==> src/rtl/fare_meter_ctrl.sv <==
// rtl/fare_meter_ctrl.sv - taxi meter trip sequencer with BCD distance/wait fare accumulation
// Optional night distance rate is enabled by defining FARE_NIGHT_RATE_EN.
module fare_meter_ctrl #(
`ifdef FARE_NIGHT_RATE_EN
  parameter logic [15:0] NIGHT_DIST_INC_BCD = 16'h0013,
`endif
  parameter int unsigned SEC_DIV        = 50_000_000,
  parameter logic [15:0] START_FARE_BCD = 16'h0100,
  parameter int unsigned FREE_DIST      = 30,
  parameter int unsigned DIST_STEP      = 5,
  parameter logic [15:0] DIST_INC_BCD   = 16'h0010,
  parameter int unsigned STALL_SEC      = 5,
  parameter int unsigned WAIT_SEC       = 60,
  parameter logic [15:0] WAIT_INC_BCD   = 16'h0010
) (
  input  logic        clk,
  input  logic        rst,
  input  logic        start,
  input  logic        stop,
  input  logic        clear,
  input  logic        dist_pulse,
`ifdef FARE_NIGHT_RATE_EN
  input  logic        night,
`endif
  input  logic        max,
  output logic [15:0] distance_fare_bcd,
  output logic [15:0] wait_fare_bcd,
  output logic [15:0] distance_bcd,
  output logic [1:0]  state
);

  localparam int PW  = (SEC_DIV > 1) ? $clog2(SEC_DIV) : 1;
  localparam int FW  = (FREE_DIST > 0) ? $clog2(FREE_DIST + 1) : 1;
  localparam int SW  = $clog2(DIST_STEP + 1);
  localparam int STW = $clog2(STALL_SEC + 1);
  localparam int WW  = $clog2(WAIT_SEC + 1);

  localparam logic [PW-1:0]  PRESC_LAST = PW'(SEC_DIV - 1);
  localparam logic [FW-1:0]  FREE_MAX   = FW'(FREE_DIST);
  localparam logic [SW-1:0]  STEP_LAST  = SW'(DIST_STEP - 1);
  localparam logic [STW-1:0] STALL_LAST = STW'(STALL_SEC - 1);
  localparam logic [WW-1:0]  WAIT_LAST  = WW'(WAIT_SEC - 1);

  typedef enum logic [1:0] {
    S_IDLE = 2'b00,
    S_RUN  = 2'b01,
    S_WAIT = 2'b10,
    S_HOLD = 2'b11
  } state_t;

  state_t state_q, state_d;

  logic [PW-1:0]  presc_q, presc_d;
  logic [FW-1:0]  free_q,  free_d;
  logic [SW-1:0]  step_q,  step_d;
  logic [STW-1:0] stall_q, stall_d;
  logic [WW-1:0]  wait_q,  wait_d;
  logic [15:0]    dfare_q, dfare_d;
  logic [15:0]    wfare_q, wfare_d;
  logic [15:0]    dist_q,  dist_d;

  logic        tick;
  logic        stall_hit;
  logic        wait_hit;
  logic        step_hit;
  logic [15:0] step_inc;

  // Per-digit decimal add; a carry out of the top digit pins the result at 9999.
  function automatic logic [15:0] bcd_add_sat(input logic [15:0] a, input logic [15:0] b);
    logic [15:0] sum;
    logic [4:0]  dig;
    logic        carry;
    sum   = '0;
    carry = 1'b0;
    for (int i = 0; i < 4; i++) begin
      dig = {1'b0, a[4*i +: 4]} + {1'b0, b[4*i +: 4]} + {4'b0000, carry};
      if (dig > 5'd9) begin
        dig   = dig + 5'd6;
        carry = 1'b1;
      end else begin
        carry = 1'b0;
      end
      sum[4*i +: 4] = dig[3:0];
    end
    return carry ? 16'h9999 : sum;
  endfunction

  assign tick      = ((state_q == S_RUN) || (state_q == S_WAIT)) && (presc_q == PRESC_LAST);
  assign stall_hit = (state_q == S_RUN) && tick && !dist_pulse && (stall_q == STALL_LAST);
  assign wait_hit  = (state_q == S_WAIT) && tick && (wait_q == WAIT_LAST);
  assign step_hit  = dist_pulse && (free_q == FREE_MAX) && (step_q == STEP_LAST);

`ifdef FARE_NIGHT_RATE_EN
  assign step_inc = night ? NIGHT_DIST_INC_BCD : DIST_INC_BCD;
`else
  assign step_inc = DIST_INC_BCD;
`endif

  always_ff @(posedge clk or posedge rst) begin
    if (rst) begin
      state_q <= S_IDLE;
    end else begin
      state_q <= state_d;
    end
  end

  always_comb begin
    state_d = state_q;
    case (state_q)
      S_IDLE: if (start) state_d = S_RUN;
      S_RUN: begin
        if (stop)           state_d = S_HOLD;
        else if (stall_hit) state_d = S_WAIT;
      end
      S_WAIT: begin
        if (stop)            state_d = S_HOLD;
        else if (dist_pulse) state_d = S_RUN;
      end
      S_HOLD: if (clear) state_d = S_IDLE;
      default: state_d = S_IDLE;
    endcase
  end

  always_comb begin
    presc_d = presc_q;
    free_d  = free_q;
    step_d  = step_q;
    stall_d = stall_q;
    wait_d  = wait_q;
    dfare_d = dfare_q;
    wfare_d = wfare_q;
    dist_d  = dist_q;
    case (state_q)
      S_IDLE: begin
        if (start) begin
          presc_d = '0;
          free_d  = '0;
          step_d  = '0;
          stall_d = '0;
          wait_d  = '0;
          dfare_d = START_FARE_BCD;
          wfare_d = '0;
          dist_d  = '0;
        end
      end
      S_HOLD: begin
        if (clear) begin
          presc_d = '0;
          free_d  = '0;
          step_d  = '0;
          stall_d = '0;
          wait_d  = '0;
          dfare_d = '0;
          wfare_d = '0;
          dist_d  = '0;
        end
      end
      default: begin
        // stop wins: a pulse or tick landing on the stop cycle is discarded
        if (!stop) begin
          presc_d = tick ? '0 : presc_q + PW'(1);
          if (dist_pulse) begin
            dist_d  = bcd_add_sat(dist_q, 16'h0001);
            stall_d = '0;
            if (free_q != FREE_MAX) free_d = free_q + FW'(1);
            else                    step_d = (step_q == STEP_LAST) ? '0 : step_q + SW'(1);
            if (step_hit && !max) dfare_d = bcd_add_sat(dfare_q, step_inc);
          end else if (tick && (state_q == S_RUN)) begin
            stall_d = stall_hit ? '0 : stall_q + STW'(1);
          end
          if (tick && (state_q == S_WAIT)) begin
            wait_d = wait_hit ? '0 : wait_q + WW'(1);
            if (wait_hit && !max) wfare_d = bcd_add_sat(wfare_q, WAIT_INC_BCD);
          end
        end
      end
    endcase
  end

  always_ff @(posedge clk or posedge rst) begin
    if (rst) begin
      presc_q <= '0;
      free_q  <= '0;
      step_q  <= '0;
      stall_q <= '0;
      wait_q  <= '0;
      dfare_q <= '0;
      wfare_q <= '0;
      dist_q  <= '0;
    end else begin
      presc_q <= presc_d;
      free_q  <= free_d;
      step_q  <= step_d;
      stall_q <= stall_d;
      wait_q  <= wait_d;
      dfare_q <= dfare_d;
      wfare_q <= wfare_d;
      dist_q  <= dist_d;
    end
  end

  always_comb begin
    state             = state_q;
    distance_fare_bcd = dfare_q;
    wait_fare_bcd     = wfare_q;
    distance_bcd      = dist_q;
  end

endmodule

==> config.mk <==
export PLATFORM = ihp-sg13g2
export DESIGN_NAME = fare_meter_ctrl
export DESIGN_NICKNAME = d
export VERILOG_FILES = /design/src/rtl/fare_meter_ctrl.sv
export SDC_FILE = /design/constraint.sdc
export NUM_CORES = 1
export LEC_CHECK = 0
export BUFFER_PORTS_ARGS = -buffer_cell sg13g2_buf_1
export CAP_MARGIN = 20
export CORE_ASPECT_RATIO = 1.4
export CORE_MARGIN = 17
export CORE_UTILIZATION = 37
export DETAILED_ROUTE_END_ITERATION = 6
export PLACE_DENSITY = 0.54
export SLEW_MARGIN = 20
export SYNTH_ARGS = -nofsm -noshare
export SYNTH_HDL_FRONTEND = slang
export SYNTH_SLANG_ARGS = --single-unit
==> constraint.sdc <==
create_clock -name clk -period 2.3 [get_ports clk]
set_clock_uncertainty 0.1 [all_clocks]
set_input_delay 0.345 -clock clk [delete_from_list [all_inputs] [get_ports clk]]
set_output_delay 0.345 -clock clk [all_outputs]
set_load 0.01 [all_outputs]
==> summary.txt, run 1 <==
Run status
  – Status: complete, but fails checks
  – Violated checks: fanout limit

Logic synthesis
  – Mapped Area: 10400 um2
  – Top cells by area, synth: dfrbpq_1 44%, o21ai_1 8.0%, a21oi_1 5.5%, nand2_1 4.5%, a21o_1 3.9%
  – Synth Net Count: 724
  – Simple-gate share of the synthesized area: 0.266
  – Sequential area share after synthesis: 0.438
  – Post-synthesis compound-gate area fraction: 0.193
  – Top-area cell type share of the netlist area: 0.438
  – Synth unique cells: 32
  – Most common cell in the netlist: dfrbpq_1
  – Post-Synthesis Cells: 717
  – Synth warn: 1
  – Synth Flop Type: dfrbpq_1
  – Largest family of logic cells by synthesized area: simple AND/OR/NAND/NOR gates
  – Commonest cells in the netlist: 93 x dfrbpq_1, 92 x o21ai_1, 65 x nand2_1
  – Avg Synthesized Cell Area: 14.5 um2
  – Synth Register Bits: 93
  – Multiplexer area fraction after synthesis: 0.0157
  – XOR/XNOR Fraction of Synth Area: 0.0251
  – Synth area leader: dfrbpq_1

Placement
  – Placed cell areas: 10800 um2
  – Port Buffers: 56
  – Hpwl dp: 16100 um
  – Routability Congestion: 0.481
  – Placed Cells incl. Taps: 782

Critical path
  – Worst path arrival time: 1.96 ns
  – Crit Path Class: reg -> reg
  – Worst R2R Path Depth: 8
  – Crit-path slowest cell: a221oi_1
  – CP Launch Point: state[0]
  – Setup crit end: wait_fare_bcd[3]
  – Crit path depth: 8
  – Startpoint types: register
  – R2r setup slk: 0.40 ns
  – Worst r2r src: state[0]
  – WP buf/inv: 2
  – Reg2reg end: wait_fare_bcd[3]
  – Critical Path End Type: register
  – Crit-path max FO: 8
  – Crit-path cells: buf_1, and2_1, o21ai_1, a221oi_1, a21o_1, buf_1, nand2_1, o21ai_1
  – CP required: 2.36 ns
  – Worst path max stage delay: 0.30 ns
  – CP top delay family: compound AO/OA/AOI/OAI gates

Timing
  – Fin crit share: 0.825
  – Max-fanout violation count: 1
  – Slew headroom: 0.818
  – Worst-Margin Slew: 0.457 ns
  – Setup Total Neg Slack: 0 ns
  – Final setup vio count: 0
  – Hold Vio Cnt, Final: 0
  – Period minus WS final: 1.90 ns
  – RSZ-0062 raised after global routing: false
  – Max Fclk: 527 MHz
  – Pins Over Slew Limit: 0

Routing
  – Total iterations of the first detailed-routing run: 4
  – Via/cell ratio: 6.66
  – Drt total wl: 20900 um
  – Routed wire per std cell: 26.1 um
  – Initial DRC count: 280
  – Antenna Violating Nets Remaining: 0
  – Total number of vias: 5345
  – Drt drc: 0

Die
  – Core area: 27200 um2
  – Cell row count: 51
  – Die X: 176 um
  – TAP cells: 0
  – Starting Density: 0.382
  – I/O pin total: 57
  – Die area: 40800 um2
  – Die H: 232 um

Power and ir drop
  – Total power: 5.81 mW
  – Pwr Density: 501 nW/um2
  – Worst vdd ir: 4160 uV
  – Pleak: 1020 nW

Min path
  – Hold Path Class: reg -> reg

Finish
  – Share of cells above drive strength 1: 0.0274
  – Post-route insts no fill: 802
  – Number of diodes: 0
  – Nets: 808
  – Post-Route Utilization: 0.426
  – Design area: 11600 um2
  – Synth-to-layout area growth: 11.4%

Global routing
  – Grt total ovfl: 0
  – First-pass GRT wire length: 33800 um
  – Largest net degree at the start of global routing: 17
  – Vias in the first global route: 5071
  – Initial antenna violation count: 0
  – Gr usage total: 0.0699

Clock tree
  – Clock buffer depth: 2
  – Sink Count: 93
  – CTS tree: built
  – Num CTS Buffers: 17
  – H-Tree Depth: 4
  – Post-CTS setup buffers: 0
  – CTS resizes: 0
  – Clock slew at reported path FFs: 0.03 ns
  – Clock root buffer: buf_8
  – Clk Latency, worst-skew pair: 0.30 ns
  – Post-CTS Hold Fix Bufs: 0

Job
  – Maxcap violations: 0
## worst register-to-register path, stage by stage, from the launching register on
cell and delay (ns):
dfrbpq_1 0.22, buf_1 0.17, and2_1 0.17, o21ai_1 0.11, a221oi_1 0.30, a21o_1 0.30
buf_1 0.19, nand2_1 0.11, o21ai_1 0.10
## registers in the layout (all words and copies together) (netlist names)
name,cells
stall_q,3
distance_fare_bcd,16
step_q,3
presc_q,26
distance_bcd,16
wait_q,6
wait_fare_bcd,16
free_q,5
state,2
## kinds of logic after synthesis
group | count (synthesis)
compound gates | 203
xor+xnor | 18
buf+inv | 91
flops | 93
mux | 9
simple gates | 303
## power breakdown
group | switching, mW | total [mW] | internal [mW]
logic | 1.15 | 1.68 | 0.533
registers | 0.137 | 2.59 | 2.45
clock network | 0.495 | 1.54 | 1.04
total | 1.78 | 5.81 | 4.03
## worst min path at each step
stage,startpoint,end,slack [ns],depth (start not counted)
2_1_floorplan,distance_fare_bcd[2],distance_fare_bcd[2],0.18,2
3_3_place_gp,distance_fare_bcd[2],distance_fare_bcd[2],0.17,2
3_5_place_dp,distance_fare_bcd[2],distance_fare_bcd[2],0.18,2
4_1_cts,distance_fare_bcd[2],distance_fare_bcd[2],0.19,2
5_1_grt,distance_fare_bcd[2],distance_fare_bcd[2],0.21,2
6_report,distance_fare_bcd[2],distance_fare_bcd[2],0.18,2
## routing by layer
layer / global-route usage / routed length, um / vias to the layer above
Metal1: - / - / 2753
Metal3: 0.100 / 8670 / 133
Metal5: 0 / 0 / -
Metal2: 0.189 / 11700 / 2459
Metal4: 0 / 603 / 0
## cell usage in the layout (no fill, tap or decap), types with 25 or more instances in the layout
cell type    n
a21o_1      32
a21oi_1     63
and2_1      27
buf_1      115
dfrbpq_1    93
inv_1       42
nand2_1     65
nand3_1     25
nor2_1      47
o21ai_1     92
## final cells by class
| class | count | area, um2 |
|---|---|---|
| Fill cell | 1713 | 15600 |
| Sequential cell | 93 | 4560 |
| Clock buffer | 17 | 749 |
| Clock inverter | 3 | 16.3 |
| Multi-Input combinational cell | 533 | 5200 |
| Inverter | 39 | 212 |
| Timing Repair Buffer | 117 | 853 |
## stage by stage
step                      worst slack [ns]  hold slack [ns]
after floorplan                     0.0423            0.181
after global placement               0.348            0.172
after detailed placement             0.337            0.177
after CTS                            0.373            0.187
after global routing                 0.208            0.206
final                                0.402            0.182
(Power assumes the default switching activity.)
==> inputs of run 2 (changes only) <==
Clock period 2.3 ns to 1.7 ns, I/O delays scaled along.
==> summary.txt, run 2 (same netlist as run 1, synthesis figures left out) <==
Critical path
  – R2r setup slk: 0.09 ns (was 0.40 ns)
  – Reg2reg end: stall_q[2] (was wait_fare_bcd[3])
  – Worst path max stage delay: 0.23 ns (was 0.30 ns)
  – Worst path arrival time: 1.69 ns (was 1.96 ns)
  – Startpoint types: register (unchanged)
  – Crit-path slowest cell: or4_1 (was a221oi_1)
  – Crit-path cells: xnor2_1, or4_1, nor4_2, buf_2, buf_2, and2_1, mux2_1, nand4_1 (was buf_1, and2_1, o21ai_1, a221oi_1, a21o_1, buf_1, nand2_1, o21ai_1)
  – Worst R2R Path Depth: 8 (unchanged)
  – Worst r2r src: state[1] (was state[0])
  – Crit-path max FO: 7 (was 8)
  – CP required: 1.77 ns (was 2.36 ns)
  – Crit Path Class: reg -> reg (unchanged)
  – Critical Path End Type: register (unchanged)
  – Most Frequent Cell on Critical Path: buf_2

Clock tree
  – Clock root buffer: buf_8 (unchanged)
  – Clock slew at reported path FFs: 0.03 ns (about the same)
  – H-Tree Depth: 4 (unchanged)
  – Clock buffer depth: 2 (unchanged)
  – CTS tree: built (unchanged)
  – Num CTS Buffers: 17 (unchanged)
  – Sink Count: 93 (unchanged)
  – Clk Latency, worst-skew pair: 0.30 ns (about the same)

Timing
  – Pins Over Slew Limit: 0 (unchanged)
  – RSZ-0062 raised after global routing: false (unchanged)
  – Worst-Margin Slew: 0.325 ns (was 0.457 ns)
  – Hold Vio Cnt, Final: 0 (unchanged)
  – Period minus WS final: 1.61 ns (was 1.90 ns)
  – Fin crit share: 0.949 (was 0.825)
  – Final setup vio count: 0 (unchanged)
  – Max Fclk: 620 MHz (was 527 MHz)
  – Min Hold Slack: 0.120 ns (was 0.182 ns)
  – Setup Total Neg Slack: 0 ns (unchanged)
  – Slew headroom: 0.870 (was 0.818)
  – Max-fanout violation count: 1 (unchanged)

Finish
  – Nets: 847 (was 808)
  – Share of cells above drive strength 1: 0.0535 (was 0.0274)
  – Max reg flops: 26 (unchanged)
  – Synth-to-layout area growth: 15.4% (was 11.4%)
  – Top reg by flops: presc_q (unchanged)
  – Commonest non-fill, non-tap cell in the layout: buf_1 (unchanged)
  – Number of diodes: 0 (unchanged)
  – Commonest non-fill, non-tap cells in the layout: 137 x buf_1, 92 x o21ai_1, 91 x dfrbpq_1 (was 115 x buf_1, 93 x dfrbpq_1, 92 x o21ai_1)

Global routing
  – Vias in the first global route: 5329 (was 5071)
  – Largest net degree at the start of global routing: 17 (unchanged)
  – Gr usage total: 0.0715 (was 0.0699)
  – Initial antenna violation count: 0 (unchanged)
  – First-pass GRT wire length: 34300 um (was 33800 um)
  – Grt total ovfl: 0 (unchanged)

Routing
  – Drt drc: 0 (unchanged)
  – Initial DRC count: 333 (was 280)
  – Routed wire per std cell: 25.4 um (was 26.1 um)
  – Total number of vias: 5483 (was 5345)
  – DRT Metal2 WL: 11900 um (was 11700 um)
  – Via/cell ratio: 6.52 (was 6.66)
  – WL Metal4: 726 um (was 603 um)
  – Total iterations of the first detailed-routing run: 6 (was 4)
  – DR WL Metal3: 8760 um (was 8670 um)
  – Drt total wl: 21400 um (was 20900 um)
  – Antenna Violating Nets Remaining: 0 (unchanged)

Die
  – Cell row count: 51 (unchanged)
  – I/O pin total: 57 (unchanged)
  – Die X: 176 um (unchanged)
  – Die area: 40800 um2 (unchanged)
  – Die H: 232 um (unchanged)
  – TAP cells: 0 (unchanged)
  – Starting Density: 0.382 (unchanged)
  – Core area: 27200 um2 (unchanged)

Placement
  – Port Buffers: 56 (unchanged)
  – Routability Congestion: 0.477 (was 0.481)
  – Hpwl dp: 16600 um (was 16100 um)

Run status
  – Status: complete, but fails checks (unchanged)
  – Violated checks: fanout limit (unchanged)

Job
  – Maxcap violations: 0 (unchanged)

Power and ir drop
  – Pleak: 1000 nW (was 1020 nW)
  – Pwr Density: 679 nW/um2 (was 501 nW/um2)
  – Worst vdd ir: 8650 uV (was 4160 uV)

Min path
  – Hold Path Class: in -> async (was reg -> reg)
[run 2: area by class of cell]
class                           instances  area [um2]
Clock buffer                           17         749
Inverter                               39         214
Clock inverter                          3        16.3
Fill cell                            1690       15200
Multi-Input combinational cell        533        5210
Timing Repair Buffer                  156        1250
Sequential cell                        93        4560
[run 2: worst max-delay path by stage]
stage	startpoint	end
2_1_floorplan	state[1]	wait_fare_bcd[7]
3_3_place_gp	state[1]	stall_q[2]
3_5_place_dp	dist_pulse	distance_bcd[10]
4_1_cts	state[1]	stall_q[2]
5_1_grt	state[0]	distance_bcd[10]
6_report	state[1]	stall_q[2]
[run 2: timing repair]
item / CTS / global route
resized for setup: 0 / 7
hold buffers: 0 / 0
endpoints found under the setup margin: 0 / 34
setup buffers: 0 / 6
endpoints found under the hold margin: 0 / 0
[run 2: report_power, final]
part / switching (mW) / internal, mW
registers: 0.174 / 3.32
clock network: 0.666 / 1.41
logic: 1.63 / 0.946
[run 2: stage by stage]
stage,utilization,cell area (um2),power (mW),setup slack (ns),instances
2_1_floorplan,-,10400,5.13,0.0464,717
3_3_place_gp,0.410,11100,6.00,0.0608,815
3_5_place_dp,0.410,11100,6.05,0.0131,815
4_1_cts,0.438,11900,8.16,0.0176,835
5_1_grt,0.441,12000,8.61,0.00407,841
6_report,0.441,12000,8.14,0.0875,841
[run 2: layer usage]
layer,track usage,vias up,share of wire
Metal1,-,2831,-
Metal2,0.192,2514,0.56
Metal3,0.104,138,0.41
Metal4,0,0,0.034
Metal5,0,-,0
[run 2: critical path, delay by kind of cell (launching register included)]
family / cells / cell delay [ns]
xor gates and xnor gates: 1 / 0.15
buffers and inverters: 2 / 0.29
DFF: 1 / 0.21
muxes: 1 / 0.18
and+or+nand+nor: 4 / 0.56
==> inputs of run 3 (changes only) <==
--- a/config.mk
+++ b/config.mk
@@ -9,7 +9,9 @@
 export CAP_MARGIN = 20
+export CELL_PAD_IN_SITES_DETAIL_PLACEMENT = 0
+export CELL_PAD_IN_SITES_GLOBAL_PLACEMENT = 1
 export CORE_ASPECT_RATIO = 1.4
 export CORE_MARGIN = 17
-export CORE_UTILIZATION = 37
+export CORE_UTILIZATION = 43
 export DETAILED_ROUTE_END_ITERATION = 6
-export PLACE_DENSITY = 0.54
+export PLACE_DENSITY = 0.76
 export SLEW_MARGIN = 20
--- a/constraint.sdc
+++ b/constraint.sdc
@@ -4,2 +4,2 @@
 set_output_delay 0.255 -clock clk [all_outputs]
-set_load 0.01 [all_outputs]
+set_load 0.1 [all_outputs]
==> summary.txt, run 3 (same netlist as run 1, synthesis figures left out) <==
Finish
  – Share of cells above drive strength 1: 0.0654 (was 0.0535)
  – Number of diodes: 0 (unchanged)
  – Top reg by flops: presc_q (unchanged)
  – Synth-to-layout area growth: 16.3% (was 15.4%)
  – Commonest non-fill, non-tap cell in the layout: buf_1 (unchanged)
  – Post-route insts no fill: 856 (was 841)
  – Max reg flops: 26 (unchanged)
  – Design area: 12100 um2 (was 12000 um2)
  – Commonest non-fill, non-tap cells in the layout: 149 x buf_1, 92 x o21ai_1, 83 x dfrbpq_1 (was 137 x buf_1, 92 x o21ai_1, 91 x dfrbpq_1)
  – Nets: 851 (was 847)
  – Post-Route Utilization: 0.509 (was 0.441)

Clock tree
  – Clk Latency, worst-skew pair: 0.30 ns (about the same)
  – CTS tree: built (unchanged)
  – Sink Count: 93 (unchanged)
  – Num CTS Buffers: 17 (unchanged)
  – Post-CTS Hold Fix Bufs: 0 (unchanged)
  – H-Tree Depth: 4 (unchanged)
  – Clock buffer depth: 2 (unchanged)
  – Clock slew at reported path FFs: 0.03 ns (about the same)
  – Clock root buffer: buf_8 (unchanged)

Routing
  – DR WL Metal3: 8650 um (was 8760 um)
  – Drt drc: 0 (unchanged)
  – Drt total wl: 21000 um (was 21400 um)
  – Routed wire per std cell: 24.5 um (was 25.4 um)
  – Initial DRC count: 269 (was 333)
  – Total iterations of the first detailed-routing run: 4 (was 6)
  – DRT Metal2 WL: 11700 um (was 11900 um)
  – Total number of vias: 5512 (was 5483)
  – WL Metal4: 669 um (was 726 um)
  – Via/cell ratio: 6.44 (was 6.52)
  – Antenna Violating Nets Remaining: 0 (unchanged)

Timing
  – Worst-Margin Slew: 0.446 ns (was 0.325 ns)
  – Period minus WS final: 1.59 ns (was 1.61 ns)
  – Fin worst setup slack: 0.106 ns (was 0.0875 ns)
  – Fin crit share: 0.938 (was 0.949)
  – Max Fclk: 627 MHz (was 620 MHz)
  – Pins Over Slew Limit: 0 (unchanged)
  – Final setup vio count: 0 (unchanged)
  – Slew headroom: 0.822 (was 0.870)
  – Max-fanout violation count: 1 (unchanged)
  – Hold Vio Cnt, Final: 0 (unchanged)

Run status
  – Status: complete, but fails checks (unchanged)
  – Violated checks: fanout limit (unchanged)

Die
  – Starting Density: 0.437 (was 0.382)
  – I/O pin total: 57 (unchanged)
  – TAP cells: 0 (unchanged)
  – Die H: 218 um (was 232 um)
  – Core area: 23800 um2 (was 27200 um2)
  – Die area: 36100 um2 (was 40800 um2)
  – Die X: 165 um (was 176 um)
  – Cell row count: 48 (was 51)

Placement
  – Port Buffers: 56 (unchanged)
  – Placed Cells incl. Taps: 815 (unchanged)
  – Hpwl dp: 16100 um (was 16600 um)
  – DP Worst Slack: 0.0536 ns (was 0.0131 ns)
  – Placed cell areas: 11100 um2 (unchanged)
  – Routability Congestion: 0.465 (was 0.477)

Power and ir drop
  – Pwr Density: 721 nW/um2 (was 679 nW/um2)
  – Pleak: 780 nW (was 1000 nW)
  – Total power: 8.72 mW (was 8.14 mW)
  – Worst vdd ir: 9500 uV (was 8650 uV)

Global routing
  – Initial antenna violation count: 0 (unchanged)
  – Gr usage total: 0.0795 (was 0.0715)
  – First-pass GRT wire length: 33800 um (was 34300 um)
  – Grt total ovfl: 0 (unchanged)
  – Vias in the first global route: 5385 (was 5329)
  – Largest net degree at the start of global routing: 17 (unchanged)

Critical path
  – CP Launch Point: presc_q[14] (was state[1])
  – CP required: 1.78 ns (was 1.77 ns)
  – Worst path arrival time: 1.68 ns (was 1.69 ns)
  – Startpoint types: register (unchanged)
  – Critical Path End Type: register (unchanged)
  – Crit-path max FO: 7 (unchanged)
  – Crit Path Class: reg -> reg (unchanged)
  – Worst r2r src: presc_q[14] (was state[1])

Min path
  – Hold Path Class: in -> async (unchanged)

Job
  – Maxcap violations: 0 (unchanged)
[run 3: changes by cell type in the layout (fill, tap and decap cells not counted)]
cell / before / now
buf_4: 2 / 4
dfrbpq_2: 2 / 10
buf_8: 6 / 3
buf_2: 12 / 16
buf_1: 137 / 149
dfrbpq_1: 91 / 83
[run 3: worst paths after layout]
check                                        to  slack, ns  depth (start not counted)
max in group asynchronous       distance_bcd[1]       0.82                          5
min reg2reg                distance_fare_bcd[2]       0.18                          2
max reg2reg                   wait_fare_bcd[13]       0.11                          8
min                                 presc_q[19]       0.10                          2
max                           wait_fare_bcd[13]       0.11                          8
min in group clk           distance_fare_bcd[2]       0.18                          2
[run 3: what timing repair did]
item                                    in CTS  in global routing
gates resized for setup                      0                  6
setup buffers                                0                 10
endpoints found under the setup margin       0                 37
hold endpoints to repair                     0                  0
[run 3: metal layers]
layer   global-route usage  vias to the layer above  share of wire
Metal4            0.000122                        0          0.032
Metal5                   0                        -              0
Metal3               0.117                      110           0.41
Metal1                   -                     2849              -
Metal2               0.209                     2553           0.56
[run 3: final cells by class]
cell class,instances,area [um2]
clock inverter,3,16.3
fill,1428,11700
timing repair buffer,160,1250
inverter,39,214
multi-input combinational,533,5210
sequential,93,4570
clock buffer,28,829
[run 3: worst max-delay path: stages (launching register included)]
cell	delay, ns
dfrbpq_1	0.23
nand4_1	0.17
nand3b_1	0.18
nor4_2	0.16
buf_4	0.16
a21oi_2	0.09
buf_4	0.11
nor4_1	0.17
a21o_1	0.11
[run 3: metrics by stage]
stage | hold WS, ns | TNS (ns)
after floorplan | 0.181 | -0.0123
after global placement | 0.169 | 0
after detailed placement | 0.180 | 0
after CTS | 0.0979 | 0
after global routing | 0.0946 | -0.00387
final | 0.102 | 0
[run 3: power by group]
part	switching (mW)	internal [mW]	total [mW]
registers	0.183	3.33	3.51
logic	2.11	0.906	3.02
clock network	0.703	1.49	2.19
